===== config.mk =====
export PLATFORM = asap7
export DESIGN_NAME = madd_err_accum
export DESIGN_NICKNAME = d
export VERILOG_FILES = /design/src/rtl/madd_err_accum.sv
export SDC_FILE = /design/constraint.sdc
export NUM_CORES = 1
export LEC_CHECK = 0
export BUFFER_PORTS_ARGS = -buffer_cell BUFx2_ASAP7_75t_R
export CAP_MARGIN = 40
export CORE_MARGIN = 1
export CORE_UTILIZATION = 64
export CORNER = WC
export CTS_CLUSTER_DIAMETER = 30
export CTS_CLUSTER_SIZE = 12
export DETAILED_ROUTE_END_ITERATION = 8
export PLACE_DENSITY = 0.88
export SETUP_SLACK_MARGIN = 15.0
export SYNTH_ARGS = -nofsm -noshare
export SYNTH_HDL_FRONTEND = slang
export SYNTH_SLANG_ARGS = --single-unit

===== constraint.sdc =====
# times in ps, capacitances in fF
create_clock -name clk -period 1440 [get_ports clk]
set_clock_uncertainty 15 [all_clocks]
set_input_delay 144 -clock clk [delete_from_list [all_inputs] [get_ports clk]]
set_output_delay 144 -clock clk [all_outputs]
set_load 1 [all_outputs]

===== src/rtl/madd_err_accum.sv =====
`default_nettype none
// ============================================================================
//  Module   : madd_err_accum
//  Purpose  : Error-statistics stage for 4-bit approximate multiply-add
//             circuits. Each accepted beat carries one approximate result and
//             the exact result for the same input vector. Over a run the
//             block accumulates sample count, erroneous-sample count, sum of
//             absolute error and maximum absolute error. Final results are
//             presented behind a valid/ack handshake.
//  Ports    : clk, rst (async, active-high)
//             i_start                  clear stats and begin a run (IDLE/DONE)
//             i_in_valid/o_in_ready    beat handshake, i_in_last marks end
//             i_approx_val/i_exact_val unsigned OUT_W operands
//             o_res_valid/i_res_ack    result handshake
//             o_busy                   high while running or draining
//             o_sample_cnt, o_err_cnt, o_sum_abs_err, o_max_abs_err, o_sat
//  Revision : 1.0  initial release
// ============================================================================
module madd_err_accum #(
    parameter int OUT_W = 12,
    parameter int CNT_W = 20,
    parameter int SUM_W = 32
) (
    input  logic             clk,
    input  logic             rst,
    input  logic             i_start,
    input  logic             i_in_valid,
    output logic             o_in_ready,
    input  logic             i_in_last,
    input  logic [OUT_W-1:0] i_approx_val,
    input  logic [OUT_W-1:0] i_exact_val,
    output logic             o_res_valid,
    input  logic             i_res_ack,
    output logic             o_busy,
    output logic [CNT_W-1:0] o_sample_cnt,
    output logic [CNT_W-1:0] o_err_cnt,
    output logic [SUM_W-1:0] o_sum_abs_err,
    output logic [OUT_W-1:0] o_max_abs_err,
    output logic             o_sat
);

    // Accumulator for the sum is wide enough that one add of a full-scale
    // error can never wrap before the saturation check sees it.
    localparam int c_ACC_W = ((SUM_W > OUT_W) ? SUM_W : OUT_W) + 1;

    typedef enum logic [1:0] {
        S_IDLE  = 2'd0,
        S_RUN   = 2'd1,
        S_DRAIN = 2'd2,
        S_DONE  = 2'd3
    } state_t;

    state_t             r_state;

    // Stage 0: captured beat
    logic               r_v0;
    logic               r_last0;
    logic [OUT_W-1:0]   r_a0;
    logic [OUT_W-1:0]   r_e0;

    // Stage 1: absolute error
    logic               r_v1;
    logic               r_last1;
    logic [OUT_W-1:0]   r_d1;
    logic               r_ne1;

    // Statistics
    logic [CNT_W-1:0]   r_sample_cnt;
    logic [CNT_W-1:0]   r_err_cnt;
    logic [SUM_W-1:0]   r_sum_abs_err;
    logic [OUT_W-1:0]   r_max_abs_err;
    logic               r_sat;

    logic               w_accept;
    logic               w_clear;
    logic signed [OUT_W:0] w_diff;
    logic [OUT_W-1:0]   w_abs;
    logic [CNT_W:0]     w_samp_full;
    logic [CNT_W:0]     w_err_full;
    logic [c_ACC_W-1:0] w_sum_full;
    logic               w_samp_ovf;
    logic               w_err_ovf;
    logic               w_sum_ovf;
    logic [CNT_W-1:0]   w_samp_nxt;
    logic [CNT_W-1:0]   w_err_nxt;
    logic [SUM_W-1:0]   w_sum_nxt;

    assign w_accept = i_in_valid && (r_state == S_RUN);
    assign w_clear  = i_start && ((r_state == S_IDLE) || (r_state == S_DONE));

    // Signed difference in OUT_W+1 bits; the magnitude always fits OUT_W.
    assign w_diff = $signed({1'b0, r_a0}) - $signed({1'b0, r_e0});
    assign w_abs  = w_diff[OUT_W] ? OUT_W'(-w_diff) : OUT_W'(w_diff);

    // Saturating updates: an extra carry bit flags an add past all-ones.
    assign w_samp_full = {1'b0, r_sample_cnt} + {{CNT_W{1'b0}}, 1'b1};
    assign w_err_full  = {1'b0, r_err_cnt} + {{CNT_W{1'b0}}, r_ne1};
    assign w_sum_full  = c_ACC_W'(r_sum_abs_err) + c_ACC_W'(r_d1);

    assign w_samp_ovf = w_samp_full[CNT_W];
    assign w_err_ovf  = w_err_full[CNT_W];
    assign w_sum_ovf  = |(w_sum_full >> SUM_W);

    assign w_samp_nxt = w_samp_ovf ? {CNT_W{1'b1}} : w_samp_full[CNT_W-1:0];
    assign w_err_nxt  = w_err_ovf  ? {CNT_W{1'b1}} : w_err_full[CNT_W-1:0];
    assign w_sum_nxt  = w_sum_ovf  ? {SUM_W{1'b1}} : w_sum_full[SUM_W-1:0];

    // ------------------------------------------------------------------
    // Control FSM
    // ------------------------------------------------------------------
    always_ff @(posedge clk or posedge rst) begin
        if (rst) begin
            r_state <= S_IDLE;
        end else begin
            case (r_state)
                S_IDLE: begin
                    if (i_start) r_state <= S_RUN;
                end
                S_RUN: begin
                    if (w_accept && i_in_last) r_state <= S_DRAIN;
                end
                S_DRAIN: begin
                    // The last beat reaches the accumulators on this edge.
                    if (r_v1 && r_last1) r_state <= S_DONE;
                end
                S_DONE: begin
                    if (i_start)        r_state <= S_RUN;
                    else if (i_res_ack) r_state <= S_IDLE;
                end
                default: r_state <= S_IDLE;
            endcase
        end
    end

    // ------------------------------------------------------------------
    // Two-stage datapath pipeline
    // ------------------------------------------------------------------
    always_ff @(posedge clk or posedge rst) begin
        if (rst) begin
            r_v0    <= 1'b0;
            r_last0 <= 1'b0;
            r_a0    <= '0;
            r_e0    <= '0;
            r_v1    <= 1'b0;
            r_last1 <= 1'b0;
            r_d1    <= '0;
            r_ne1   <= 1'b0;
        end else begin
            r_v0    <= w_accept;
            r_last0 <= w_accept && i_in_last;
            if (w_accept) begin
                r_a0 <= i_approx_val;
                r_e0 <= i_exact_val;
            end
            r_v1    <= r_v0;
            r_last1 <= r_v0 && r_last0;
            if (r_v0) begin
                r_d1  <= w_abs;
                r_ne1 <= (w_abs != '0);
            end
        end
    end

    // ------------------------------------------------------------------
    // Accumulators. A clear cannot collide with a pipeline update because
    // start is only honoured once the pipeline has drained.
    // ------------------------------------------------------------------
    always_ff @(posedge clk or posedge rst) begin
        if (rst) begin
            r_sample_cnt  <= '0;
            r_err_cnt     <= '0;
            r_sum_abs_err <= '0;
            r_max_abs_err <= '0;
            r_sat         <= 1'b0;
        end else if (w_clear) begin
            r_sample_cnt  <= '0;
            r_err_cnt     <= '0;
            r_sum_abs_err <= '0;
            r_max_abs_err <= '0;
            r_sat         <= 1'b0;
        end else if (r_v1) begin
            r_sample_cnt  <= w_samp_nxt;
            r_err_cnt     <= w_err_nxt;
            r_sum_abs_err <= w_sum_nxt;
            if (r_d1 > r_max_abs_err) r_max_abs_err <= r_d1;
            if (w_samp_ovf || w_err_ovf || w_sum_ovf) r_sat <= 1'b1;
        end
    end

    assign o_in_ready    = (r_state == S_RUN);
    assign o_busy        = (r_state == S_RUN) || (r_state == S_DRAIN);
    assign o_res_valid   = (r_state == S_DONE);
    assign o_sample_cnt  = r_sample_cnt;
    assign o_err_cnt     = r_err_cnt;
    assign o_sum_abs_err = r_sum_abs_err;
    assign o_max_abs_err = r_max_abs_err;
    assign o_sat         = r_sat;

endmodule
`default_nettype wire


== Word level (Yosys, flattened, before mapping) ==
Cells that the tools add are included.

* Output and inout bits: 88
* Input bits: 30
* Bits in registers: 128

* Reductions and logical operators: 17
* Order comparisons: 1
* Equality and inequality tests: 7
* Mux-type cells: 22
* Add/sub/neg operators: 5

{| class="wikitable"
|+ Operators by type and width
! operator !! count
|-
| $mux 20 || 6
|-
| $mux 32 || 3
|-
| $mux 12 || 4
|-
| $add 32x12->33 || 1
|-
| $add 20x1->21 || 1
|-
| $add 20x1->21 const B || 1
|-
| $sub 12x12->13 || 1
|-
| $gt 12x12->1 || 1
|-
| $neg 12->12 || 1
|-
| $reduce_bool 12->1 || 1
|-
| $mux 2 || 5
|-
| $pmux 2 s4 || 1
|-
| $reduce_bool 2->1 || 3
|-
| $logic_and 1x1->1 || 5
|-
| $eq 2x2->1 const B || 2
|-
| $logic_or 1x1->1 || 4
|-
| $ne 2x2->1 const B || 2
|-
| $reduce_and 2->1 || 2
|-
| $reduce_and 4->1 || 1
|-
| $mux 1 || 3
|-
| $ne 3x2->1 const B || 1
|-
| $eq 2x1->1 const B || 1
|-
| $logic_not 2->1 || 1
|-
| $ne 2x1->1 const B || 1
|}

== Logic depth before layout (Yosys ltp) ==
Gate-level depths: netlist of the first run.

* Depth after elaboration: 6
* Depth in mapped cells: 14
* Gate-level depth less buffers: 12

== Worst setup path after synthesis of the first run ==
Ideal clock, no wire load.

* Path kind: register to register
* Start: register r_err_cnt[3], in the netlist o_err_cnt[3]
* End: register r_err_cnt[11], in the netlist o_err_cnt[11]
* Stages on the path, launching flop included: 12
* Slack: 654.7 ps
* Library setup time: 32.5 ps
* Required time: 1392.5 ps
* Data arrival time: 737.9 ps
* Clock period less this slack: 785.3 ps
* Path buffers: 1
* Cell sequence: DFFASRHQNx1 > OR3x1 > OR5x2 > OR3x2 > OR4x2 > OR4x2 > OR4x2 > NOR2x2 > OR2x6 > OR3x1 > OA211x2 > BUFx6f

* Longest elaborated chain between the ends: 4

{| class="wikitable"
|+ Ends and longest elaborated chain
! item !! RTL line !! RTL
|-
| start: declaration || 69 || <nowiki>logic [CNT_W-1:0] r_err_cnt;</nowiki>
|-
| start signal: assignment || 183 || <nowiki>r_err_cnt <= w_err_nxt;</nowiki>
|-
| $add 20x1->21 || 97 || <nowiki>assign w_err_full = {1'b0, r_err_cnt} + {{CNT_W{1'b0}}, r_ne1};</nowiki>
|-
| $mux 20 || 105 || <nowiki>assign w_err_nxt = w_err_ovf ? {CNT_W{1'b1}} : w_err_full[CNT_W-1:0];</nowiki>
|-
| $mux 20 || 181 || <nowiki>end else if (r_v1) begin</nowiki>
|-
| $mux 20 || 175 || <nowiki>end else if (w_clear) begin</nowiki>
|}

No other way between the ends. The select of a mux whose other input is x is not followed.
A chain may end at the register's enable or synchronous reset.

== Worst setup path after layout of the first run ==
Ends and elaborated chain as after synthesis.

==> reports/metrics.cfg, run 1 <==
[synthesis]
synth.most_common_cell=INVx1
ys_seq_area_share_pct=38.3
synth_common_cells=INVx1 (134), DFFASRHQNx1 (128), BUFx2 (89)
ys_top_cells_by_area=DFFASRHQNx1 (38%), OA211x2 (6.7%), BUFx2 (5.1%), XNOR2x2 (4.9%), INVx1 (4.6%)
synth_seq_cells=128
synth_top_area_share_pct=38.3
yosys.area.top_type=DFFASRHQNx1
netlist_area_um2=127
ys_types=47
synth_flop_cell=DFFASRHQNx1
avgSynthCellArea_um2=0.132
postSynthCellCount=958
ys_warn_count=1
async_flop_share_pct=100

[placed_design]
gp_congestion=0.562
portBuffers=117
hpwl_mm=1.68

[job]
max_cap_viol_count=0

[finish]
multi_input_area_um2=63.7
fin_util_pct=72.9
drive_gt1_share_pct=36.9
n_antenna_cell=0
seqCellArea_um2=48.5
nFillCells=964
syn_to_final_growth_pct=11.2
final_nets=1156

[clocking]
cts_sinks=128
cts_buffer_depth=2
cts_hold_buf=0
cts_setup_buffers=0
clk_pin_slew_ps=22
cts_max_level=4
cts_resized=0
clk-insertion-delay-late_ps=123
cts_made_buffers=17
cts_root_buf=BUFx4
cts_tree=built

[detailed_routing]
wl_m4_um=282
first_pass_iters=4
vias=8844
post-route-drc-count=0
dr_wl_m3_mm=1.15
vias_per_cell=7.14
wl_m2_um=805
routed_wl_mm=2.30
drtIter0Drc=305
ant_nets=0
wl_per_cell_um=1.85

[die]
fp.dieW_um=16.1
start_util_pct=65.6
die_h_um=16.1
rows=51
pin_count=118
fp.coreArea_um2=193
die-area_um2=258

[grt]
grt_overflow=0
grt_usage_pct=10.8
grt_max_degree=83
first_global_vias=8210
grt_pass1_wl_mm=3.77

[sta]
fin_crit_sh_pct=56.3
min_period_ps=810
drv_slew=0
hold_violations=0
setup-tns-final_ps=0
setup_viol=0
grt_setup_unrepaired=no
max_slew_margin_pct=14.7
clock.fmax_mhz=1230
worst_pin_slew_ps=273

[power_and_ir_drop]
powerDensity_nw_per_um2=3790
p_leak_uw=1.48
peakVddDrop_mv=1.71

[min_path]
hold_depth=3
hold_class=primary input to register
holdCritStartpoint=i_exact_val[7]
min_to=r_e0[7]$_DFFE_PP0P_

[status]
status=complete, no violations

[critical_path]
worstSetupPathType=register to register
cp.required_ps=1515
worstPathMaxFanout=13
r2r-start=o_err_cnt[3]$_DFFE_PP0P_
r2r_end=o_err_cnt[11]$_DFFE_PP0P_
reg2reg_slack_ps=630
crit_arrival_ps=885
start_kind=register
reg2reg_depth=10
worstSetupEndpointType=register

-- worst max-delay path, cell delays in order, from the launching register on --
cell and delay (ps):
DFFASRHQNx1 122, OR3x1 65, OR5x2 99, OR3x2 71, OR4x2 87, OR4x2 83, OR4x2 84, NOR2x2 27
OR2x6 47, OR3x1 34, OA211x2 39
-- power by group --
part           total, uW  leakage (uW)  switching [uW]  internal [uW]
registers            130         0.273            31.7           97.7
logic                319          1.10             144            174
clock network       85.3         0.101            35.0           50.2
total                534          1.48             211            322
-- worst max-delay path by stage --
| stage | start | end | slack, ps |
|---|---|---|---|
| global placement | o_err_cnt[3]$_DFFE_PP0P_ | o_err_cnt[11]$_DFFE_PP0P_ | 652 |
| detailed placement | o_err_cnt[3]$_DFFE_PP0P_ | o_err_cnt[11]$_DFFE_PP0P_ | 640 |
| floorplan | o_err_cnt[3]$_DFFE_PP0P_ | o_err_cnt[11]$_DFFE_PP0P_ | 655 |
| CTS | o_err_cnt[3]$_DFFE_PP0P_ | o_err_cnt[11]$_DFFE_PP0P_ | 637 |
| finish | o_err_cnt[3]$_DFFE_PP0P_ | o_err_cnt[11]$_DFFE_PP0P_ | 630 |
| global route | o_err_cnt[3]$_DFFE_PP0P_ | o_err_cnt[11]$_DFFE_PP0P_ | 619 |
-- sequential cells by signal (all words and copies together) (netlist names), 2 cells and up --
signal and cells:
o_err_cnt 20, o_max_abs_err 12, r_a0 12, o_sum_abs_err 32, r_e0 12, o_sample_cnt 20
r_state 2, r_d1 12
-- per-stage QoR --
stage               std cells  hold WS (ps)  cell area (um2)  total power, uW  setup WS (ps)
CTS                      1239          34.8              141              535            637
floorplan                1085          56.5              132              429            655
global route             1239          29.2              141              555            619
global placement         1207          59.4              136              445            652
finish                   1239          37.4              141              534            630
detailed placement       1207          61.3              136              449            640
-- kinds of logic after synthesis --
family / count (synthesis) / synth area share, %
DFF: 128 / 38.3
AOI/OAI and AO/OA: 243 / 21.7
and+or+nand+nor: 280 / 20.2
xor gates and xnor gates: 47 / 5.95
adders and majority gates: 22 / 2.39
other: 1 / 0.0345
buffers and inverters: 237 / 11.4
-- area by class of cell --
class	count	share of cell area [%]
multi-input cells	592	45.2
flip-flops and latches	128	34.4
well taps	102	2.11
clock inverters	10	0.641
clock buffers	22	3.00
repair buffers	123	6.45
inverters	134	4.19
tie cells	128	3.97
-- layout by cell type (no fill, tap or decap), drive strengths merged --
cell / instances
OA22: 1
AO211: 1
OA211: 73
OAI22: 3
NOR2: 22
NAND2: 60
AO31: 1
DFFASRHQN: 128
AOI221: 1
MAJ: 20
OR3: 62
AND3: 29
OA31: 1
AO222: 1
AO221: 5
AOI22: 3
INV: 144
OR4: 23
AND2: 31
AOI211: 1
OAI21: 40
OR5: 5
FA: 2
XOR2: 8
XNOR2: 39
OR2: 39
NOR3: 1
OA222: 1
AND4: 6
NAND3: 1
BUF: 145
AO32: 1
AO21: 44
AO22: 7
TIEHI: 128
OA21: 39
AOI21: 20
AND5: 1
-- routing by layer --
| layer | up-vias | global-route usage (%) | share of wire, % |
|---|---|---|---|
| M4 | 71 | 3.19 | 12 |
| M2 | 4809 | 24.9 | 35 |
| M1 | 3391 | - | - |
| M6 | 0 | 0 | 0 |
| M3 | 573 | 22.3 | 50 |
| M7 | - | 0 | 0 |
| M5 | 0 | 2.61 | 2.4 |
Power figures use the tool's default switching activity.
==> inputs of run 2 (changes only) <==
--- a/config.mk
+++ b/config.mk
@@ -5,15 +5,16 @@
 export SDC_FILE = /design/constraint.sdc
 export NUM_CORES = 1
 export LEC_CHECK = 0
+export ABC_AREA = 1
 export BUFFER_PORTS_ARGS = -buffer_cell BUFx2_ASAP7_75t_R
 export CAP_MARGIN = 40
 export CORE_MARGIN = 1
-export CORE_UTILIZATION = 64
+export CORE_UTILIZATION = 60
 export CORNER = WC
 export CTS_CLUSTER_DIAMETER = 30
 export CTS_CLUSTER_SIZE = 12
 export DETAILED_ROUTE_END_ITERATION = 8
-export PLACE_DENSITY = 0.88
+export PLACE_DENSITY = 0.83
 export SETUP_SLACK_MARGIN = 15.0
 export SYNTH_ARGS = -nofsm -noshare
 export SYNTH_HDL_FRONTEND = slang
==> constraint.sdc (replaced) <==
# times in ps, capacitances in fF
create_clock -name clk -period 750 [get_ports clk]
set_clock_uncertainty 15 [all_clocks]
set_input_delay 75 -clock clk [delete_from_list [all_inputs] [get_ports clk]]
set_output_delay 75 -clock clk [all_outputs]
set_load 1 [all_outputs]
==> run 2 against run 1 <==
Via count increased by 9.2%. Maximum frequency increased by 21%. Die area increased by 12%. Worst hold slack got worse by 27 ps. Cell count increased by 18%. Non-clock buffer count increased by 63. Sequential share of layout area decreased by 4.2 points. Setup slack got worse by 550 ps. Largest cell class unchanged. Clock-buffer cell count increased by 1. Clock power increased by 100%. Sequential power increased by 75%.
==> reports/metrics.cfg, run 2 <==
[status]
status=complete, no violations

[synthesis]
postSynthCellCount=1038  ; +8.4%
yosys.area.top_type=DFFASRHQNx1
synth_top_area_share_pct=35.9  ; -2.4 points
async_flop_share_pct=100  ; unchanged
synth_flop_cell=DFFASRHQNx1
synth_common_cells=INVx1 (158), DFFASRHQNx1 (128), NAND2x1 (122)
avgSynthCellArea_um2=0.130  ; -1.4%
ys_types=45  ; -4.3%
ys_seq_area_share_pct=35.9  ; -2.4 points
synth_seq_cells=128  ; unchanged
ys_top_cells_by_area=DFFASRHQNx1 (36%), NAND2x1 (7.9%), NOR2x1 (7.1%), OAI21x1 (6.4%), INVx1 (5.1%)
synth.most_common_cell=INVx1
ys_warn_count=1  ; unchanged
netlist_area_um2=135  ; +6.8%

[power_and_ir_drop]
p_switching_uw=464  ; +120%
pwr-share-seq_pct=22.3  ; -2.0 points
p_comb_share_pct=61.0  ; +1.2 points
peakVddDrop_mv=2.92  ; +70%
intPower_uw=558  ; +73%
switching_share_pct=45.3  ; +5.9 points
pwr-share-clk_pct=16.8  ; +0.8 points
p_leak_uw=1.76  ; +19%
powerDensity_nw_per_um2=6380  ; +68%
p_total_uw=1020  ; +92%

[die]
die_h_um=17.0  ; +5.9%
fp.coreArea_um2=222  ; +15%
die-area_um2=290  ; +12%
start_util_pct=60.9  ; -4.6 points
pin_count=118  ; unchanged
rows=55  ; +7.8%
fp.dieW_um=17.0  ; +5.9%

[clocking]
cts_buffer_depth=2  ; unchanged
clk-insertion-delay-late_ps=124  ; about the same
cts_root_buf=BUFx4
cts_resized=0  ; unchanged
cts_max_level=4  ; unchanged
cts_made_buffers=17  ; unchanged
clk_pin_slew_ps=23  ; about the same
cts_sinks=128  ; unchanged
cts_tree=built

[sta]
grt_setup_unrepaired=no
min_period_ps=667  ; -143 ps
worst_pin_slew_ps=241  ; -31.8 ps
clock.fmax_mhz=1500  ; +21%
max_slew_margin_pct=24.6  ; +10 points
fin_crit_sh_pct=88.9  ; +33 points
drv_slew=0  ; unchanged
setup-tns-final_ps=0  ; unchanged
hold_violations=0  ; unchanged
setup_viol=0  ; unchanged

[finish]
largest_reg_flops=32  ; unchanged
layout_common_cells=BUFx2 (179), INVx1 (155), DFFASRHQNx1 (128), TIEHIx1 (128), NAND2x1 (122)
syn_to_final_growth_pct=18.5
n_antenna_cell=0  ; unchanged
final_cells=1459  ; +18%
layout_commonest_cell=BUFx2
drive_gt1_share_pct=29.9  ; -6.9 points
final_nets=1368  ; +18%

[job]
max_cap_viol_count=0  ; unchanged

[critical_path]
reg2reg_depth=12  ; +2
crit_family=compound AO/OA/AOI/OAI gates
cp-startpoint=r_d1[0]$_DFFE_PP0P_
cp.depth=12  ; +2
worstSetupPathType=register to register
cp_slowest_cell=DFFASRHQNx1
crit_arrival_ps=738  ; -147 ps
r2r-start=r_d1[0]$_DFFE_PP0P_
cp.required_ps=821  ; -694 ps
critPathMaxStageDelay_ps=132  ; +10 ps
r2r_end=o_sum_abs_err[7]$_DFFE_PP0P_
start_kind=register
crit_path_end=o_sum_abs_err[7]$_DFFE_PP0P_
worstSetupEndpointType=register
crit_path_cell_trace=INVx4 > NAND2x2 > OA21x2 > OAI21x1 > NAND2x2 > AOI22x1 > NAND2x2 > AOI21x1 > NAND3x2 > BUFx3 > AO21x1 > OAI21x1
cp_common_cell=NAND2x2
worstPathMaxFanout=11  ; -2
path_buf_inv=2  ; +2
reg2reg_slack_ps=83  ; -547 ps

[detailed_routing]
vias=9660  ; +9.2%
routed_wl_mm=2.54  ; +10%
first_pass_iters=3  ; -1
vias_per_cell=6.62  ; -7.2%
drtIter0Drc=194  ; -36%
ant_nets=0  ; unchanged
post-route-drc-count=0  ; unchanged
wl_per_cell_um=1.74  ; -6.2%

[placed_design]
portBuffers=117  ; unchanged
hpwl_mm=1.89  ; +13%
placed_cells=1373  ; +14%
gp_congestion=0.538  ; -4.3%

[grt]
grt_max_degree=54  ; -35%
grt_usage_pct=11.1  ; +0.26 points
grt_pass1_wl_mm=4.22  ; +12%
first_global_vias=8977  ; +9.3%
grt_overflow=0  ; unchanged

[min_path]
hold_class=primary input to async pin

run 2: cell type report:
type / count / area [um2]
multi-input cells: 696 / 75.5
flip-flops and latches: 128 / 48.5
fillers: 1153 / 61.7
clock inverters: 9 / 0.802
inverters: 179 / 8.41
tie cells: 128 / 5.60
repair buffers: 186 / 13.8
clock buffers: 23 / 4.59
well taps: 110 / 3.21
run 2: how the worst min path moves through the flow:
stage	end	startpoint	slack [ps]
2_1_floorplan	r_last1$_DFF_PP0_	r_last0$_DFF_PP0_	57
3_3_place_gp	r_last1$_DFF_PP0_	r_last0$_DFF_PP0_	58
3_5_place_dp	r_last1$_DFF_PP0_	r_last0$_DFF_PP0_	60
4_1_cts	o_sample_cnt[6]$_DFFE_PP0P_	rst	8
5_1_grt	r_state[1]$_DFFE_PP0P_	rst	5
6_report	o_sample_cnt[6]$_DFFE_PP0P_	rst	10
run 2: stage by stage:
stage,area [um2],setup slack [ps],hold slack [ps],utilization (%)
floorplan,141,52.1,56.5,-
global route,160,64.1,5.36,72.2
global placement,151,102,57.6,68.0
CTS,160,87.2,8.08,72.2
finish,160,82.9,9.97,72.2
detailed placement,151,94.1,59.7,68.0
run 2: cells by family (layout without fill, tap and decap cells):
group	count (synthesis)	in the layout	share of synthesized area, %
adders and majority gates	7	7	0.786
buffers and inverters	213	397	8.36
other	1	128	0.0323
and+or+nand+nor	363	363	25.9
DFF	128	128	35.9
AOI/OAI and AO/OA	275	275	23.0
xor gates and xnor gates	51	51	6.05
run 2: repair_timing:
item | in CTS | in global routing
setup buffers | 0 | 0
hold buffers | 54 | 0
hold endpoints to repair | 77 | 0
run 2: power by group through the flow:
stage          clock, uW  combinational (uW)  sequential, uW
2_1_floorplan          0                 557             222
3_3_place_gp           0                 614             229
3_5_place_dp           0                 620             230
4_1_cts              173                 626             228
5_1_grt              179                 659             231
6_report             172                 624             228
run 2: routing by layer:
metal	global-route usage (%)	vias up	wire length [um]
M7	0	-	0
M6	0	0	0
M5	2.48	0	65
M4	2.45	77	213
M3	24.3	523	1370
M2	24.7	5280	890
M1	-	3780	-
run 2: worst reg2reg max path, stage delays in order (launching register included):
cell and delay [ps]:
DFFASRHQNx1 132, INVx4 26, NAND2x2 19, OA21x2 29, OAI21x1 32, NAND2x2 22
AOI22x1 46, NAND2x2 35, AOI21x1 80, NAND3x2 67, BUFx3 65, AO21x1 46
OAI21x1 14
==> inputs of run 3 (changes only) <==
--- a/config.mk
+++ b/config.mk
@@ -11,9 +11,11 @@
 export CORE_MARGIN = 1
 export CORE_UTILIZATION = 60
 export CORNER = WC
+export CTS_BUF_LIST = BUFx16f_ASAP7_75t_R
 export CTS_CLUSTER_DIAMETER = 30
 export CTS_CLUSTER_SIZE = 12
 export DETAILED_ROUTE_END_ITERATION = 8
+export GPL_ROUTABILITY_DRIVEN = 1
 export PLACE_DENSITY = 0.83
 export SETUP_SLACK_MARGIN = 15.0
 export SYNTH_ARGS = -nofsm -noshare
==> run 3 against run 2 <==
First-iteration DRC count up 3.6%. Via count down 3.0%. Clock power up 18%. Sequential share of layout area up 0.52 points. Register-to-register slack better by 4 ps. Sequential power about the same. Non-clock buffer count down 54. Setup slack better by 4.5 ps. Global-route usage down 0.32 points. Die area unchanged. Critical path depth unchanged. Critical path type unchanged. Largest cell class unchanged.
==> reports/metrics.cfg, run 3 (synthesized netlist as in run 2, its figures left out) <==
[die]
fp.dieW_um=17.0  ; unchanged
start_util_pct=60.9  ; unchanged
pin_count=118  ; unchanged
die-area_um2=290  ; unchanged
rows=55  ; unchanged
fp.coreArea_um2=222  ; unchanged
die_h_um=17.0  ; unchanged

[sta]
hold_violations=0  ; unchanged
whs_ps=7.56  ; -2.41 ps
setup_viol=0  ; unchanged
max_slew_margin_pct=23.6  ; -1.1 points
grt_setup_unrepaired=no
fin_crit_sh_pct=88.3  ; -0.60 points
worst_pin_slew_ps=245  ; +3.43 ps
min_period_ps=663  ; -4.49 ps
setup-tns-final_ps=0  ; unchanged
drv_slew=0  ; unchanged
clock.fmax_mhz=1510  ; +0.68%

[critical_path]
cp_common_cell=NAND2x2
worstSetupPathType=register to register
reg2reg_slack_ps=87  ; +4 ps
start_kind=register
path_buf_inv=2  ; unchanged
reg2reg_depth=12  ; unchanged
crit_arrival_ps=691  ; -47 ps
r2r-start=r_d1[0]$_DFFE_PP0P_
r2r_end=o_sum_abs_err[7]$_DFFE_PP0P_
crit_family=compound AO/OA/AOI/OAI gates
worstSetupEndpointType=register
worstPathMaxFanout=11  ; unchanged
cp.required_ps=778  ; -43 ps
crit_path_cell_trace=INVx4 > NAND2x2 > OA21x2 > OAI21x1 > NAND2x2 > AOI22x1 > NAND2x2 > AOI21x1 > NAND3x2 > BUFx3 > AO21x1 > OAI21x1
cp_slowest_cell=DFFASRHQNx1
critPathMaxStageDelay_ps=129  ; -3 ps

[finish]
layout_commonest_cell=INVx1
final_cell_area_um2=158  ; -1.7%
final_cells=1405  ; -3.7%
drive_gt1_share_pct=27.0  ; -2.9 points
multi_input_area_um2=75.5  ; unchanged
largest_reg_flops=32  ; unchanged
final_nets=1314  ; -3.9%
layout_common_cells=INVx1 (155), DFFASRHQNx1 (128), TIEHIx1 (128)
fin_util_pct=71.0  ; -1.2 points
nFillCells=1182  ; +2.5%
syn_to_final_growth_pct=16.5
n_antenna_cell=0  ; unchanged
seqCellArea_um2=48.5  ; unchanged

[power_and_ir_drop]
pwr-share-clk_pct=19.3  ; +2.5 points
p_leak_uw=1.73  ; -1.3%
intPower_uw=579  ; +3.7%
powerDensity_nw_per_um2=6660  ; +4.4%
pwr-share-seq_pct=21.7  ; -0.6 points
switching_share_pct=44.7  ; -0.55 points
p_comb_share_pct=58.9  ; -2.1 points
p_switching_uw=470  ; +1.4%
peakVddDrop_mv=3.48  ; +19%

[placed_design]
placed_area_um2=151  ; unchanged
placed_cells=1373  ; unchanged
gp_congestion=0.538  ; unchanged
hpwl_mm=1.89  ; unchanged
portBuffers=117  ; unchanged

[grt]
grt_pass1_wl_mm=4.09  ; -3.0%
grt_usage_pct=10.8  ; -0.32 points
grt_overflow=0  ; unchanged
first_global_vias=8733  ; -2.7%
grt_max_degree=54  ; unchanged

[detailed_routing]
vias=9373  ; -3.0%
drtIter0Drc=201  ; +3.6%
post-route-drc-count=0  ; unchanged
wl_per_cell_um=1.75  ; +0.89%
routed_wl_mm=2.46  ; -2.8%
ant_nets=0  ; unchanged
vias_per_cell=6.67  ; +0.76%
first_pass_iters=3  ; unchanged

[status]
status=complete, no violations

[clocking]
cts_hold_buf=0  ; -100%
cts_resized=0  ; unchanged
cts_max_level=4  ; unchanged
cts_root_buf=BUFx16f
clk-insertion-delay-late_ps=82  ; -42 ps
clk_pin_slew_ps=16  ; -7 ps
cts_tree=built
cts_sinks=128  ; unchanged
cts_made_buffers=17  ; unchanged
cts_setup_buffers=0  ; unchanged
cts_buffer_depth=2  ; unchanged

[min_path]
hold_class=primary input to register
holdCritStartpoint=i_in_last
hold_depth=2
min_to=r_last0$_DFF_PP0_

[job]
max_cap_viol_count=0  ; unchanged

run 3: worst register-to-register path, stage delays in order (launching register included):
cell and delay, ps:
DFFASRHQNx1 129, INVx4 26, NAND2x2 19, OA21x2 29, OAI21x1 32, NAND2x2 22, AOI22x1 46, NAND2x2 36
AOI21x1 80, NAND3x2 68, BUFx3 66, AO21x1 45, OAI21x1 14
run 3: worst max path at each step:
stage | to | depth (start not counted) | startpoint | slack [ps]
3_5_place_dp | o_sum_abs_err[4]$_DFFE_PP0P_ | 12 | r_d1[0]$_DFFE_PP0P_ | 94
2_1_floorplan | o_err_cnt[0]$_DFFE_PP0P_ | 1 | rst | 52
6_report | o_sum_abs_err[7]$_DFFE_PP0P_ | 12 | r_d1[0]$_DFFE_PP0P_ | 87
3_3_place_gp | o_sum_abs_err[0]$_DFFE_PP0P_ | 12 | r_d1[0]$_DFFE_PP0P_ | 102
5_1_grt | o_sum_abs_err[18]$_DFFE_PP0P_ | 12 | r_d1[1]$_DFFE_PP0P_ | 63
4_1_cts | o_sum_abs_err[4]$_DFFE_PP0P_ | 12 | r_d1[0]$_DFFE_PP0P_ | 89
run 3: metal layers:
layer  GRT usage [%]  vias to the layer above  routed length, um
M7                 0                        -                  0
M6                 0                        0                  0
M5              2.19                        0                 63
M4              2.68                       81                216
M3              23.5                      483               1320
M2              23.9                     5138                867
M1                 -                     3671                  -
run 3: power groups by stage:
stage	Clock [uW]	Combinational (uW)	Sequential [uW]
after floorplan	0	557	222
after global placement	0	614	229
after detailed placement	0	620	230
after CTS	205	622	228
after global routing	211	654	232
final	203	619	228
run 3: final cells by class:
class	instances	area share (%)
Multi-Input combinational cell	696	47.8
Timing Repair Buffer	132	6.28
Clock buffer	17	3.46
Tie cell	128	3.55
Tap cell	110	2.03
Sequential cell	128	30.8
Clock inverter	15	0.730
Inverter	179	5.33
run 3: through the flow:
stage / setup slack, ps / total power [uW]
CTS: 89.0 / 1060
detailed placement: 94.1 / 850
finish: 87.4 / 1050
global route: 63.1 / 1100
floorplan: 52.1 / 779
global placement: 102 / 842
